**src/rtl/instruction_fetch_unit.sv**
```systemverilog
// Fetch stage: owns the PC, captures instruction memory data into the IF/ID register.
// Define FETCH_PERF_COUNTERS_EN to add fetch/stall/redirect performance counters.
module instruction_fetch_unit #(
    parameter int              XLEN      = 32,
    parameter logic [XLEN-1:0] RESET_PC  = '0,
    parameter logic [XLEN-1:0] PC_STEP   = 1,
    parameter logic [XLEN-1:0] HALT_INSN = 32'h00000073
) (
    input  logic            clk,
    input  logic            rst_n,
    output logic [XLEN-1:0] ins_addr,
    input  logic [XLEN-1:0] instruction,
    input  logic            redirect_valid,
    input  logic [XLEN-1:0] redirect_target,
    output logic            id_valid,
    input  logic            id_ready,
    output logic [XLEN-1:0] id_instr,
    output logic [XLEN-1:0] id_pc,
    output logic            halted
`ifdef FETCH_PERF_COUNTERS_EN
    ,
    output logic [XLEN-1:0] perf_fetches,
    output logic [XLEN-1:0] perf_stalls,
    output logic [XLEN-1:0] perf_redirects
`endif
);

    typedef enum logic [1:0] {
        BOOT,
        RUN,
        HALTED
    } state_t;

    state_t          state;
    logic [XLEN-1:0] pc;
    logic            load;

    assign ins_addr = pc;
    assign load     = (state == RUN) && (!id_valid || id_ready);

    // Redirect outranks capture so a wrong-path instruction (including an ECALL) never survives.
    always_ff @(posedge clk or negedge rst_n) begin
        if (!rst_n) begin
            pc       <= RESET_PC;
            state    <= BOOT;
            id_valid <= 1'b0;
            id_instr <= '0;
            id_pc    <= '0;
            halted   <= 1'b0;
        end else if (redirect_valid) begin
            pc       <= redirect_target;
            id_valid <= 1'b0;
            state    <= RUN;
            halted   <= 1'b0;
        end else if (load) begin
            id_instr <= instruction;
            id_pc    <= pc;
            id_valid <= 1'b1;
            if (instruction == HALT_INSN) begin
                state  <= HALTED;
                halted <= 1'b1;
            end else begin
                pc <= pc + PC_STEP;
            end
        end else begin
            if (id_valid && id_ready) begin
                id_valid <= 1'b0;
            end
            if (state == BOOT) begin
                state <= RUN;
            end
        end
    end

`ifdef FETCH_PERF_COUNTERS_EN
    // Fetches count actual captures, so a load cycle overridden by a redirect is not counted.
    always_ff @(posedge clk or negedge rst_n) begin
        if (!rst_n) begin
            perf_fetches   <= '0;
            perf_stalls    <= '0;
            perf_redirects <= '0;
        end else begin
            if (load && !redirect_valid) begin
                perf_fetches <= perf_fetches + 1'b1;
            end
            if ((state == RUN) && id_valid && !id_ready) begin
                perf_stalls <= perf_stalls + 1'b1;
            end
            if (redirect_valid) begin
                perf_redirects <= perf_redirects + 1'b1;
            end
        end
    end
`endif

endmodule

```
**config.mk**
```make
export PLATFORM = ihp-sg13g2
export DESIGN_NAME = instruction_fetch_unit
export DESIGN_NICKNAME = d
export VERILOG_FILES = /design/src/rtl/instruction_fetch_unit.sv
export SDC_FILE = /design/constraint.sdc
export NUM_CORES = 1
export LEC_CHECK = 0
export BUFFER_PORTS_ARGS = -buffer_cell sg13g2_buf_4
export CELL_PAD_IN_SITES_DETAIL_PLACEMENT = 1
export CELL_PAD_IN_SITES_GLOBAL_PLACEMENT = 1
export CORE_AREA = 24 24 172 175
export CTS_CLUSTER_DIAMETER = 80
export DETAILED_ROUTE_END_ITERATION = 7
export DIE_AREA = 0 0 196 199
export PLACE_DENSITY = 0.91
export SLEW_MARGIN = 20
export SYNTH_ARGS = -nofsm -noshare
export SYNTH_HDL_FRONTEND = slang
export SYNTH_SLANG_ARGS = --single-unit
```
**constraint.sdc**
```tcl
create_clock -name clk -period 1.6 [get_ports clk]
set_clock_uncertainty 0.05 [all_clocks]
set_input_delay 0.08 -clock clk [delete_from_list [all_inputs] [get_ports clk]]
set_output_delay 0.08 -clock clk [all_outputs]
set_load 0.05 [all_outputs]
```
# --- Word-level counts from Yosys, hierarchy flattened ---
# Index checks and enable logic that the tools add are counted.
word_totals:
  regBits: 100
  out_inout_bits: 98
op_classes:
  n_eq_ne: 4
  reduce_logical: 13
  mux: 13
  bitwise: 1
  add_sub_neg: 1
op_table:
  columns: ["cell", "count"]
  rows:
  - ["32-bit two-way mux", 3]
  - ["32-bit by 1-bit adder with 32-bit output, second input constant", 1]
  - ["32-bit by 7-bit == test with 1-bit output, second input constant", 1]
  - ["2-bit two-way mux", 4]
  - ["2-bit AND reduction", 4]
  - ["1-bit two-way mux", 6]
  - ["3-bit nonzero test", 2]
  - ["2-bit nonzero test", 2]
  - ["3-bit by 2-bit inequality test with 1-bit output, second input constant", 1]
  - ["2-bit by 1-bit == test with 1-bit output, second input constant", 1]
  - ["1-bit logical AND", 2]
  - ["2-bit zero test", 1]
  - ["2-bit inequality test, second input constant", 1]
  - ["1-bit zero test", 1]
  - ["1-bit logical OR", 1]
  - ["1-bit NOT", 1]

# --- Depth between registers and ports, before layout ---
# Gate-level depths: netlist (run 1).
logic_depth:
  word_depth: 5
  depth_mapped: 8
  mapped_depth_nobuf: 5

# --- Worst setup path after synthesis (run 1) ---
# No wires, ideal clock.
synth_timing:
  kind: "flip-flop to flip-flop"
  start: "reg pc[23] (netlist: ins_addr[23])"
  end: "reg pc[30] (netlist: ins_addr[30])"
  slack_ns: 0.207
  required_time_ns: 1.424
  path_buffers: 2
  synth_period_minus_slack_ns: 1.393
  path_stages_with_launch: 8
  arrival_ns: 1.217
  setup_time_ns: 0.126
  cell_sequence: "dfrbpq_1 buf_8 and4_1 buf_4 nand4_1 or3_1 a22oi_1 nand3_1"
synth_between:
  elab_chain_cells: 4
synth_lines:
  columns: ["item", "line", "text"]
  rows:
  - ["from (decl)", "35", "logic [XLEN-1:0] pc;"]
  - ["from (signal assigned)", "51", "pc <= redirect_target;"]
  - ["from (signal assigned)", "63", "pc <= pc + PC_STEP;"]
  - ["32-bit by 1-bit adder with 32-bit output", "63", null]
  - ["32-bit two-way mux", "59", "if (instruction == HALT_INSN) begin"]
  - ["32-bit two-way mux", "55", "end else if (load) begin"]
  - ["32-bit two-way mux", "50", "end else if (redirect_valid) begin"]
# No other way between the ends. The select of a mux whose other input is x is not followed.
# A chain may end at the register's enable or synchronous reset.

# --- Worst setup path after layout (run 1) ---
layout_timing:
  start: "in instruction[25]"
  end: "reg pc[21] (netlist: ins_addr[21])"
layout_between:
  elab_chain_cells: 3
layout_lines:
  columns: ["item", "line", "text"]
  rows:
  - ["from (decl)", "12", "input logic [XLEN-1:0] instruction,"]
  - ["32-bit by 7-bit == test with 1-bit output", "59", null]
  - ["2-bit inequality test (no line)", null, null]
  - ["2-bit AND reduction (no line)", null, null]
# No other way between the ends.

==> run summary, run 1 <==
The run finished, with violations left. The checks that failed: max-fanout violations. The number of tap instances is 0.

The total core area came out at 0.0218 mm^2. The DRC marker count from the first detailed-route iteration came out at 305. STA puts the critical path data required time at 1710 ps. TritonCTS built the clock tree. The largest total area in the synthesized netlist belongs to sg13g2_dfrbpq_1. The wire length of the first global-routing pass is 41500 um.

The register clock-pin slew on the reported worst setup and hold paths came out at 30 ps. The initial cell density of the core came out at 0.413. The max-cap check violation count is 0.

In the final routing, the length of wire on Metal2 measures 15600 um. For this design the ratio of total power to cell area is 600 mW/mm^2. The remaining design rule violation count came out at 0. From bottom edge to top edge, the die measures 199 um. The final layout contains 805 nets. The routed wire length on Metal4 is 768 um. The total vias in the final route came out at 4816.

The family with the most delay on the worst path is buffers and inverters. The instance count of the mapped netlist is 458. The critical path starts at instruction[25]. The number of iterations in the first detailed-routing pass came out at 4. The number of logic stages on the critical path including buffering came out at 10. The distinct cell type count of the synthesized netlist is 30. Summing every instance area after synthesis gives 0.00900 mm^2. The worst register-to-register path ends at ins_addr[30]. Yosys attributes the largest share of cell area to sg13g2_dfrbpq_1 54%, sg13g2_mux2_1 13%, sg13g2_nand3_1 4.7%. For this block, the routed nets add up to 28200 um of wire. The post-synthesis net count came out at 526. Traced cell by cell, the critical path runs through dlygate4sd3_1 -> buf_4 -> nor4_1 -> nand2_1 -> nor4_2 -> buf_8 -> buf_2 -> buf_2 -> or3_2 -> nand3_1. Counting cells, the worst reg-to-reg path comes to 5. The sum of Metal3 wire segment lengths after detailed routing came out at 11900 um. The sequential area share after synthesis is 0.544.

The worst path setup slack after routing is 79.0 ps. Counting along the longest clock path gives a buffer depth of 2. The measured slew at the worst slew-check pin is 334 ps. The most used cell along the critical path is sg13g2_buf_2. For flop-to-flop paths, the worst setup slack is 120 ps.

The area share of the largest cell type after synthesis came out at 0.544. The final number of max-transition violations came out at 0. The endpoint class of the critical path is a flip-flop. The clock latency of the later-clocked register in the worst-skew pair is 300 ps. STA puts the critical path data arrival time at 1630 ps. The end of the critical path is ins_addr[21].

From left edge to right edge, the die measures 196 um. The slowest cell on the critical path is sg13g2_dlygate4sd3_1. The number of failing hold endpoints at the final stage came out at 0. The total global-route track usage is 0.0963. Measured against its own limit, the worst slew margin works out to 0.867. Setup violations remaining at the end of the flow were counted as 0. The initial antenna violation count came out at 0. The layout overhead on the synthesized area is 49.2%. The number of nets still failing antenna checks after routing came out at 0. The count of buffer and inverter cells on the critical path came out at 5.

The worst-case vdd ir drop came out at 7.28 mV. The filler cells instantiated in the layout total 1295. The number of port buffers is 165. The number of clock buffers added by TritonCTS is 17.

The last weighted congestion value of the routability-driven placer came out at 0.617. The minimum period implied by the final worst setup slack came out at 1520 ps. The peak fanout along the critical path is 7. The residual overflow from global routing is 0. The max-fanout violation count is 1. The number of inserted diodes came out at 0.

The number of clock sinks is 100. The routed wire length per instance is 37.8 um. The end-of-flow core utilization is 0.616.

Based on the critical path, the design can be clocked at up to 657 MHz. Summed over all cells, the static leakage comes to 0.580 uW. The number of global-route vias before repair came out at 5001. The pin count of the biggest net entering global routing came out at 17. The overall die area is 0.0390 mm^2.

Using the TritonRoute via totals, the vias-per-cell ratio works out to 6.45. The longest individual stage delay on the worst path is 370 ps. 166 I/O pins were placed.

The worst setup path is launched from a primary input. The layout cell share with drive strength beyond 1 came out at 0.278. The most common cell after layout, fill and taps aside is sg13g2_buf_4.

The share of the clock period used by the worst path after layout is 0.951. In this run the critical register-to-register path is launched from ins_addr[23]. Before CTS, the worst setup slack after placement is 64.6 ps. For this run, the number of Yosys warnings is 1. CTS placed an instance of sg13g2_buf_8 at the clock tree root. The number of placement rows is 39. Detailed placement finished with a half-perimeter wire length of 20000 um. After synthesis the netlist holds a flip-flop and latch count of 100. In the layout the commonest cells are 167 x sg13g2_buf_4, 100 x sg13g2_dfrbpq_1, 64 x sg13g2_dlygate4sd3_1, 63 x sg13g2_mux2_1, 55 x sg13g2_buf_1. The type of the worst setup path is in -> reg. The worst hold path belongs to the class in -> reg.

The CTS H-tree depth is 4. The average cell area after synthesis came out at 19.6 um^2.
## cell usage after synthesis
cell type and n:
sg13g2_nand2b_2 1, sg13g2_or2_1 1, sg13g2_buf_4 5, sg13g2_nor4_1 8
sg13g2_buf_2 11, sg13g2_nor3_2 2, sg13g2_nand3_1 47, sg13g2_or3_2 1
sg13g2_inv_1 5, sg13g2_nand2b_1 6, sg13g2_nor4_2 1, sg13g2_nand2_1 24
sg13g2_nor2b_1 34, sg13g2_nand4_1 15, sg13g2_o21ai_1 30, sg13g2_or3_1 4
sg13g2_a22oi_1 15, sg13g2_mux2_2 1, sg13g2_a21oi_1 8, sg13g2_nor3_1 10
sg13g2_nor2_1 15, sg13g2_and4_1 3, sg13g2_mux2_1 63, sg13g2_dfrbpq_1 100
sg13g2_and3_1 4, sg13g2_or4_1 16, sg13g2_buf_8 8, sg13g2_and2_1 4
sg13g2_buf_1 15, sg13g2_nand3b_1 1
## metrics by stage
step / setup TNS, ps / instances / power, uW / area (um^2) / hold WS, ps
finish: 0 / 747 / 8050 / 13400 / 16.6
global route: -30.4 / 747 / 8300 / 13400 / 19.3
CTS: 0 / 739 / 8060 / 13300 / 5.46
detailed placement: 0 / 647 / 5640 / 11500 / 221
global placement: 0 / 647 / 5580 / 11500 / 220
floorplan: 0 / 458 / 4880 / 9000 / 127
## flip-flops by register name (all words and copies together), names as in the netlist
signal / cells
ins_addr: 32
id_valid: 1
halted: 1
id_pc: 32
state: 2
id_instr: 32
## report_power, final
part / total [uW] / internal [uW] / switching, uW
combinational: 1780 / 760 / 1020
sequential: 3960 / 3760 / 204
clock: 2310 / 1520 / 790
total: 8050 / 6040 / 2010
## worst min path at each step
stage	startpoint	end	slack, ps	cells after the start
after floorplan	rst_n	halted	130	0
after global placement	redirect_target[1]	ins_addr[1]	220	3
after detailed placement	redirect_target[2]	ins_addr[2]	220	3
after CTS	redirect_target[12]	ins_addr[12]	5	3
after global routing	redirect_target[12]	ins_addr[12]	20	3
final	redirect_target[12]	ins_addr[12]	20	3
## area by class of cell
| class | count | area [um^2] | area share |
|---|---|---|---|
| Inverter | 5 | 27.2 | 0.00203 |
| Timing Repair Buffer | 299 | 4040 | 0.301 |
| Clock buffer | 17 | 749 | 0.0558 |
| Clock inverter | 12 | 65.3 | 0.00486 |
| Multi-Input combinational cell | 314 | 3640 | 0.271 |
| Sequential cell | 100 | 4900 | 0.365 |
## worst reg2reg max path: cells and delay by family, from the launching register on
family | cells | stage delay (ps)
simple gates | 4 | 880
flops | 1 | 290
compound gates | 1 | 120
## cells by family (layout without fill, tap and decap cells)
group                  count (synthesis)  count (layout)  share of synthesized area
buffers and inverters                 44             333                     0.0552
DFF                                  100             100                      0.544
AOI/OAI and AO/OA                     53              53                     0.0564
and+or+nand+nor                      197             197                      0.215
muxes                                 64              64                      0.129
## per-layer routing
metal,GRT usage,vias to the layer above,share of wire
Metal5,0,-,0
Metal3,0.142,141,0.42
Metal1,-,2308,-
Metal2,0.258,2367,0.55
Metal4,0,0,0.027
## what timing repair did
item                                    in CTS  in global routing
endpoints found under the hold margin       63                  1
setup buffers                                0                  7
hold buffers                                63                  1
endpoints found under the setup margin       0                 29
resized for setup                            0                  9
Note: power is estimated with default switching activity, not from simulation.
==> run 2, diff against run 1 <==
--- a/config.mk
+++ b/config.mk
@@ -5,14 +5,15 @@
 export SDC_FILE = /design/constraint.sdc
 export NUM_CORES = 1
 export LEC_CHECK = 0
+export ABC_AREA = 1
 export BUFFER_PORTS_ARGS = -buffer_cell sg13g2_buf_4
 export CELL_PAD_IN_SITES_DETAIL_PLACEMENT = 1
 export CELL_PAD_IN_SITES_GLOBAL_PLACEMENT = 1
-export CORE_AREA = 24 24 172 175
+export CORE_AREA = 24 24 169 172
 export CTS_CLUSTER_DIAMETER = 80
 export DETAILED_ROUTE_END_ITERATION = 7
-export DIE_AREA = 0 0 196 199
-export PLACE_DENSITY = 0.91
+export DIE_AREA = 0 0 193 196
+export PLACE_DENSITY = 0.9
 export SLEW_MARGIN = 20
 export SYNTH_ARGS = -nofsm -noshare
 export SYNTH_HDL_FRONTEND = slang
==> run 2 against run 1 <==
  * The flow finishes with violations (max-fanout violations, negative setup slack)
  * Register-to-register slack lost 1100 ps
  * Critical path depth is 11 higher
  * Cell area is 0.45% higher
  * Core utilization is 3.2 points higher
  * First-iteration DRC count shrank 11%
  * Die area fell by 3.0%
  * Critical path type is now reg -> reg
  * Largest power group unchanged
==> run summary, run 2 <==
The distinct cell type count of the synthesized netlist came out at 25. The endpoint class of the critical path is a flip-flop. Port buffering added 165 buffers. The number of global-route vias before repair came out at 5135. In this run the count of I/O pins placed on the die edge is 166. The instance count of the mapped netlist came out at 460. Power spread over the standard cell area amounts to 666 mW/mm^2.

For flop-to-flop paths, the worst setup slack is -940 ps. The minimum period implied by the final worst setup slack is 2540 ps. The register clock-pin slew on the reported worst setup and hold paths is 30 ps. For this block, the routed nets add up to 28800 um of wire. The vertical die dimension came out at 196 um.

The longest individual stage delay on the worst path is 190 ps. Summed over all nets, the half-perimeter wirelength after detailed placement is 19400 um. The share of the clock period used by the worst path after layout is 1.59.

Leaving out fill and tap cells, the most frequent cells in the layout are 168 x sg13g2_buf_4, 105 x sg13g2_buf_1, 96 x sg13g2_dfrbpq_1, 84 x sg13g2_nand2_1, 65 x sg13g2_dlygate4sd3_1. The initial antenna violation count came out at 0. The worst slew margin relative to its limit came out at 0.886.

Routability-driven placement finished with a final weighted congestion of 0.589. The number of cell instances on the worst register-to-register path is 21. 0 antenna diodes ended up in the layout. The first global-routing pass estimated 42400 um of wire. The clock buffer count from CTS is 17.

The die covers 0.0378 mm^2. The area fraction in compound gates after synthesis is 0.0896. The worst hold path was traced through 4 stages. After routing the design area is 0.0135 mm^2. The width of the die came out at 193 um. The cell leakage power is 0.497 uW. The path class of the tightest hold or removal check is in -> reg.

The largest total area in the synthesized netlist belongs to sg13g2_dfrbpq_1. At the pin with the least slew margin, the transition time is 287 ps. The number of nets in the layout came out at 887. The total chip power is 8980 uW. The per-cell via count in the routed design came out at 5.77. Among all stages on the critical path, the largest delay is contributed by sg13g2_dfrbpq_2. The max-fanout violation count was 1. In this run the critical register-to-register path is launched from ins_addr[1]. The area of combinational cells with multiple inputs is 0.00293 mm^2. The data arrival time of the critical path came out at 2670 ps. In this design, the critical path's most frequently occurring cell is sg13g2_nor3_2. The count of buffer and inverter cells on the critical path is 7. In this run the most critical hold path is launched from redirect_target[3]. The total area inside the core boundary comes to 0.0208 mm^2.

The area share of and/or/nand/nor cells after synthesis is 0.177. The clock tree synthesis step divided the H-tree into 4 levels. Detailed routing inserted a total of 4787 vias. The worst path setup slack after routing came out at -943 ps. Along the worst path, the maximum fanout reaches 4. The critical path is of the reg -> reg type.

The number of placed cells counting well taps came out at 696. From synthesis to final layout, the design area changed by 64.5%. Setup repair after global routing could not meet its margin everywhere.

The layout cell share with drive strength beyond 1 is 0.296. In this run the cell area measured after placement is 0.0112 mm^2. For this block, the initial DRC count from the detailed router was 272. The achievable frequency is 393 MHz. The number of failing setup endpoints in the final timing report came out at 24. In the synthesized netlist, the cells that appear most often are 100 x sg13g2_dfrbpq_1, 89 x sg13g2_nand2_1, 54 x sg13g2_o21ai_1. The sum of Metal3 wire segment lengths after detailed routing is 11700 um. Among cell families on the critical path, the largest total delay comes from simple AND/OR/NAND/NOR gates. The most common cell in the synthesized netlist is sg13g2_dfrbpq_1. After detailed routing, no signal wire sits above Metal5. The max-cap check violation count is 0. For this configuration, the core starts out at a cell density of 0.394.

The data required time of the critical path is 1720 ps. The average cell area after synthesis is 17.8 um^2. Excluding fillers, the count of instances in the completed layout stands at 829. When the netlist entered floorplanning its net count stood at 528. The root buffer cell chosen for the clock tree is sg13g2_buf_8. Of the post-synthesis cell area, the dominant cell type holds 0.597. The TritonCTS clock tree is built. In this run the deepest clock path goes through 2 buffers. For this run the aggregate overflow at the end of global routing stands at 0. Wire segments on Metal4 add up to 1170 um in the final route.

The most used flip-flop cell after synthesis is sg13g2_dfrbpq_1. The number of logic stages on the critical path including buffering is 21. Traced cell by cell, the critical path runs through nand2_2 -> nor3_2 -> buf_1 -> nand4_1 -> buf_2 -> nor3_2 -> nand4_1 -> nor3_2 -> nand4_1 -> buf_2 -> nor3_2 -> nand4_1 -> buf_4 -> nor3_2 -> nand4_1 -> buf_2 -> nor3_2 -> buf_1 -> inv_2 -> nand3_1 -> nand3_1. The number of warnings reported in the yosys synthesis log is 1.

Counting every sink on the clock net gives 100. The clock latency of the later-clocked register in the worst-skew pair came out at 290 ps. The post-route Metal2 wirelength is 15900 um. The number of tap instances is 0.

The remaining design rule violation count came out at 0. Across the VDD grid, the largest voltage drop is 22.0 mV. The number of failing hold endpoints at the final stage came out at 0.

The endpoint identified for the worst register-to-register timing path is ins_addr[29]. The number of placement rows is 38. Ranked by total cell area, the synthesized netlist is headed by sg13g2_dfrbpq_1 60%, sg13g2_nand2_1 7.9%, sg13g2_mux2_1 6.4%. The routed wire length per instance came out at 34.7 um. The flow ran to the end, but the final reports show violations. The total global-route track usage is 0.102. The pin count of the biggest net entering global routing is 17. For hold timing, the worst endpoint is ins_addr[3]. The checks that failed: max-fanout violations, negative setup slack.

The worst setup path is launched from a flip-flop. The number of iterations in the first detailed-routing pass came out at 4. The dominant combinational cell family by area after synthesis is simple AND/OR/NAND/NOR gates. The library cell used most frequently in the layout, excluding fill and tap cells, is sg13g2_buf_4. The synthesized area came out at 0.00820 mm^2.

After synthesis the netlist holds a flip-flop and latch count of 100. The number of nets still failing antenna checks after routing is 0. The mux share of post-synthesis cell area came out at 0.0666.

The sequential area share after synthesis is 0.597. The xor-xnor portion of the synthesized cell area came out at 0.0159. Fill cells in the final layout number 1299. The final number of max-transition violations is 0. Across the whole layout, storage elements account for 0.00491 mm^2.
-- run 2: cell count changes after synthesis, sizes merged, moves of 6 or more --
cell,before,now
nand2,24,91
inv,5,51
mux2,64,30
nor2b,34,1
o21ai,30,54
buf,39,19
nand3,47,30
or4,16,0
a22oi,15,6
xnor2,0,9
nand4,15,8
a21oi,8,14
-- run 2: how the worst max path moves through the flow --
stage	start	endpoint	slack (ps)
global placement	ins_addr[1]	ins_addr[31]	-580
floorplan	ins_addr[0]	ins_addr[31]	-930
detailed placement	ins_addr[1]	ins_addr[31]	-720
CTS	ins_addr[0]	ins_addr[31]	-670
global route	ins_addr[1]	ins_addr[29]	-1120
finish	ins_addr[1]	ins_addr[29]	-940
-- run 2: worst reg2reg max path, stage delays in order, from the launching register on --
cell and delay, ps:
sg13g2_dfrbpq_2 190, sg13g2_nand2_2 70, sg13g2_nor3_2 90, sg13g2_buf_1 100, sg13g2_nand4_1 150, sg13g2_buf_2 120, sg13g2_nor3_2 80, sg13g2_nand4_1 160
sg13g2_nor3_2 110, sg13g2_nand4_1 130, sg13g2_buf_2 120, sg13g2_nor3_2 90, sg13g2_nand4_1 110, sg13g2_buf_4 110, sg13g2_nor3_2 100, sg13g2_nand4_1 100
sg13g2_buf_2 120, sg13g2_nor3_2 150, sg13g2_buf_1 130, sg13g2_inv_2 40, sg13g2_nand3_1 40, sg13g2_nand3_1 70
-- run 2: layout make-up --
type,instances,share of cell area
timing repair buffer,360,0.337
sequential,100,0.364
inverter,51,0.0217
clock buffer,17,0.0556
multi-input combinational,289,0.217
clock inverter,12,0.00484
-- run 2: cell families (layout without fill, tap and decap cells) --
logic type / count (synthesis) / in the layout
AO/OA/AOI/OAI: 78 / 78
AND/OR/NAND/NOR: 172 / 172
multiplexers: 30 / 30
XOR/XNOR: 9 / 9
buffers and inverters: 71 / 440
flip-flops: 100 / 100
-- run 2: where the power goes --
group / internal (uW) / switching, uW
clock: 1520 / 782
combinational: 936 / 1500
sequential: 4010 / 235
total: 6470 / 2510
-- run 2: through the flow --
step | setup WS [ps] | util | TNS (ps) | hold WS [ps]
2_1_floorplan | -930 | - | -7960 | 127
3_3_place_gp | -584 | 0.537 | -4790 | 188
3_5_place_dp | -725 | 0.537 | -6050 | 191
4_1_cts | -667 | 0.646 | -8940 | 28.5
5_1_grt | -1120 | 0.648 | -17030 | 84.2
6_report | -943 | 0.648 | -12890 | 73.0
-- run 2: repair_timing --
| item | in CTS | in global routing |
|---|---|---|
| gates resized for setup | 12 | 28 |
| hold endpoints to repair | 67 | 0 |
| setup buffers | 50 | 11 |
| setup endpoints to repair | 16 | 30 |
| hold buffers | 65 | 0 |
| pin swaps | 4 | 13 |
-- run 2: layer usage --
metal / up-vias / track usage
Metal1: 2362 / -
Metal2: 2274 / 0.274
Metal3: 147 / 0.142
Metal4: 4 / 0.00591
Metal5: - / 0
==> run 3, diff against run 2 <==
--- a/config.mk
+++ b/config.mk
@@ -7,7 +7,7 @@
 export LEC_CHECK = 0
 export ABC_AREA = 1
 export BUFFER_PORTS_ARGS = -buffer_cell sg13g2_buf_4
-export CELL_PAD_IN_SITES_DETAIL_PLACEMENT = 1
+export CELL_PAD_IN_SITES_DETAIL_PLACEMENT = 0
 export CELL_PAD_IN_SITES_GLOBAL_PLACEMENT = 1
 export CORE_AREA = 24 24 169 172
 export CTS_CLUSTER_DIAMETER = 80
==> run 3 against run 2 <==
  * The run still ends with max-fanout violations, negative setup slack unresolved
  * Die area stayed put
  * Power decreased by 1.0%
  * First-iteration DRC count down 27%
  * Clock power about the same
  * Core utilization is 0.64 points lower
  * Cell count is 1.1% lower
  * Register-to-register slack improved by 260 ps
  * Combinational power is 3% lower
==> run summary, run 3 (synthesis results as in run 2) <==
The die is 193 um wide. For this design the ratio of total power to cell area is 665 mW/mm^2. The number of iterations in the first detailed-routing pass is 4. In this run the static leakage power is 0.601 uW. The number of global-route vias before repair is 4880.

The slowest stage of the critical path is the sg13g2_dfrbpq_2 cell. Counting instances, the worst hold path has a depth of 4. The number of nets still failing antenna checks after routing came out at 0. Setup slack on the critical path of the routed design comes to -683 ps. The type of the worst setup path is reg -> reg. The clock buffer count from CTS is 17. The die covers 0.0378 mm^2. The die is 196 um tall. The routed wire length per instance came out at 29.5 um. The data required time of the critical path came out at 1730 ps.

TritonCTS built the clock tree. For hold timing, the worst endpoint is ins_addr[4]. The setup check on the worst reg-to-reg path leaves a slack of -680 ps. Fill cells in the final layout number 980.

The number of cell instances on the worst register-to-register path is 18. The number of tap instances is 0. The number of antenna diodes in the final layout is 0.

The DRC marker count from the first detailed-route iteration came out at 198. The final reports fail on max-fanout violations, negative setup slack. Along the worst path, the maximum fanout reaches 4. The share of the clock period used by the worst path after layout is 1.43. The area of combinational cells with multiple inputs came out at 0.00291 mm^2. The fraction of power consumed by the clock network is 0.259. Max-cap violations in this run came to 0.

The most used cell along the critical path is sg13g2_nor3_2. The number of nets in the layout came out at 875. Internal power comes to 6480 uW. 166 I/O pins were placed.

The final sum of negative setup slack is -6700 ps. The part of the power in registers came out at 0.475. The register cell area after layout came out at 0.00491 mm^2. STA classifies the critical path endpoint as a flip-flop. The CTS H-tree depth is 4. The total global-route track usage came out at 0.0853. The register clock-pin slew on the reported worst setup and hold paths is 30 ps.

Setup violations remaining at the end of the flow were counted as 19. The worst path in the final design needs a cycle of 2280 ps, including I/O delays and setup. The maximum buffer depth of the clock tree is 2. The cell sitting at the root of the clock tree is a sg13g2_buf_8. The routed wire length on Metal4 came out at 834 um. Wire segments on Metal3 add up to 10800 um in the final route. The last weighted congestion value of the routability-driven placer is 0.589. Grouping stages by cell kind, the critical path spends the most delay in simple AND/OR/NAND/NOR gates.

The remaining design rule violation count came out at 0. The number of buffers and inverters on the critical path is 5. Detailed routing inserted a total of 4581 vias. The number of failing hold endpoints at the final stage came to 0. Setup repair after global routing could not meet its margin everywhere.

Leaving out fill and tap cells, the most frequent cell in the layout is sg13g2_buf_4. In the layout the commonest cells are 167 x sg13g2_buf_4, 98 x sg13g2_buf_1, 96 x sg13g2_dfrbpq_1, 85 x sg13g2_nand2_1, 65 x sg13g2_dlygate4sd3_1. The number of clock sinks came out at 100.

The initial antenna violation count is 0. The path class of the lowest-slack min-delay path is in -> reg. The endpoint identified for the worst register-to-register timing path is ins_addr[30]. Derived from the worst setup path, the maximum achievable clock frequency is 438 MHz.

The worst setup timing slack at the placement stage came out at -652 ps. The pin count of the biggest net entering global routing is 17. The worst slew margin relative to its limit is 0.896.

The worst register-to-register path begins at ins_addr[2]. The data arrival time of the critical path came out at 2410 ps. The flow ran to the end, but the final reports show violations.

The residual overflow from global routing is 0. The max-fanout violation count came out at 1. Of the total power, combinational logic draws 0.265. The wire length of the first global-routing pass came out at 36100 um.

After detailed routing, the number of vias per cell comes to 5.59. The measured slew at the worst slew-check pin is 260 ps. The startpoint identified for the worst hold timing path is redirect_target[4]. The net switching power came out at 2410 uW. The total core area is 0.0208 mm^2.

The switching part of the total power came out at 0.271. The layout cell share with drive strength beyond 1 came out at 0.289. The final number of max-transition violations came to 0.

Compared with the post-synthesis result, the final layout area differs by 62.9%. The wire length reported by the detailed router is 24200 um. The post-route Metal2 wirelength came out at 12600 um. The end-of-flow core utilization is 0.641. The worst-case vdd ir drop is 37.2 mV. The later pin in the worst-skew pair is clocked with a latency of 300 ps. The number of placement rows is 38.

The signal on the critical path passes through inv_1 -> nor3_2 -> nand4_1 -> nor3_2 -> nand4_1 -> nor3_2 -> nand4_1 -> buf_2 -> nor3_2 -> nand4_1 -> buf_4 -> nor3_2 -> nand4_1 -> buf_2 -> nor3_2 -> buf_2 -> nor2_2 -> o21ai_1. The number of port buffers is 165. The longest individual stage delay on the worst path came out at 180 ps. The initial cell density of the core came out at 0.394. The half-perimeter wire length of the detailed placement result came out at 17900 um. STA classifies the critical path startpoint as a flip-flop.
==> run 3: cell types whose count changed in the layout (fill, tap and decap cells not counted), sizes merged <==
cell | before | now
buf | 312 | 303
==> run 3: what timing repair did <==
action,in CTS,in global routing
resized for setup,6,20
hold endpoints to repair,67,0
setup buffers,31,15
hold buffers,65,0
setup endpoints to repair,15,31
pin swaps,1,11
==> run 3: stage by stage <==
step                instances  total power [uW]  hold slack (ps)  instance area [um^2]
floorplan                 460              5430              127                  8210
global placement          696              6440              188                 11200
detailed placement        696              6480              191                 11200
CTS                       824              8920             25.8                 13300
global route              820              9200             62.4                 13400
finish                    820              8890             55.1                 13400
==> run 3: layer usage <==
metal,share of wire,track usage
Metal4,0.035,0.00765
Metal5,0,0
Metal3,0.45,0.132
Metal2,0.52,0.210
==> run 3: worst max path at each step <==
stage | from | to | slack [ps] | depth (start not counted)
after floorplan | ins_addr[0] | ins_addr[31] | -930 | 16
after global placement | ins_addr[1] | ins_addr[31] | -580 | 19
after detailed placement | ins_addr[1] | ins_addr[31] | -650 | 19
after CTS | ins_addr[0] | ins_addr[31] | -630 | 19
after global routing | ins_addr[0] | ins_addr[30] | -870 | 18
final | ins_addr[2] | ins_addr[30] | -680 | 18
==> run 3: tightest hold or removal path, stage by stage <==
cell	delay, ps
sg13g2_buf_4	60
sg13g2_nand2_1	60
sg13g2_a21o_1	110
sg13g2_o21ai_1	50
==> run 3: power by group through the flow <==
stage          Sequential (uW)  Clock (uW)  Combinational, uW
2_1_floorplan             5020           0                409
3_3_place_gp              4220           0               2210
3_5_place_dp              4240           0               2240
4_1_cts                   4220        2340               2360
5_1_grt                   4260        2440               2500
6_report                  4220        2310               2360
==> run 3: layout make-up <==
type / instances / area share
clock buffer: 20 / 0.0577
inverter: 51 / 0.0216
timing repair buffer: 348 / 0.330
multi-input combinational: 289 / 0.218
clock inverter: 12 / 0.00489
sequential: 100 / 0.367
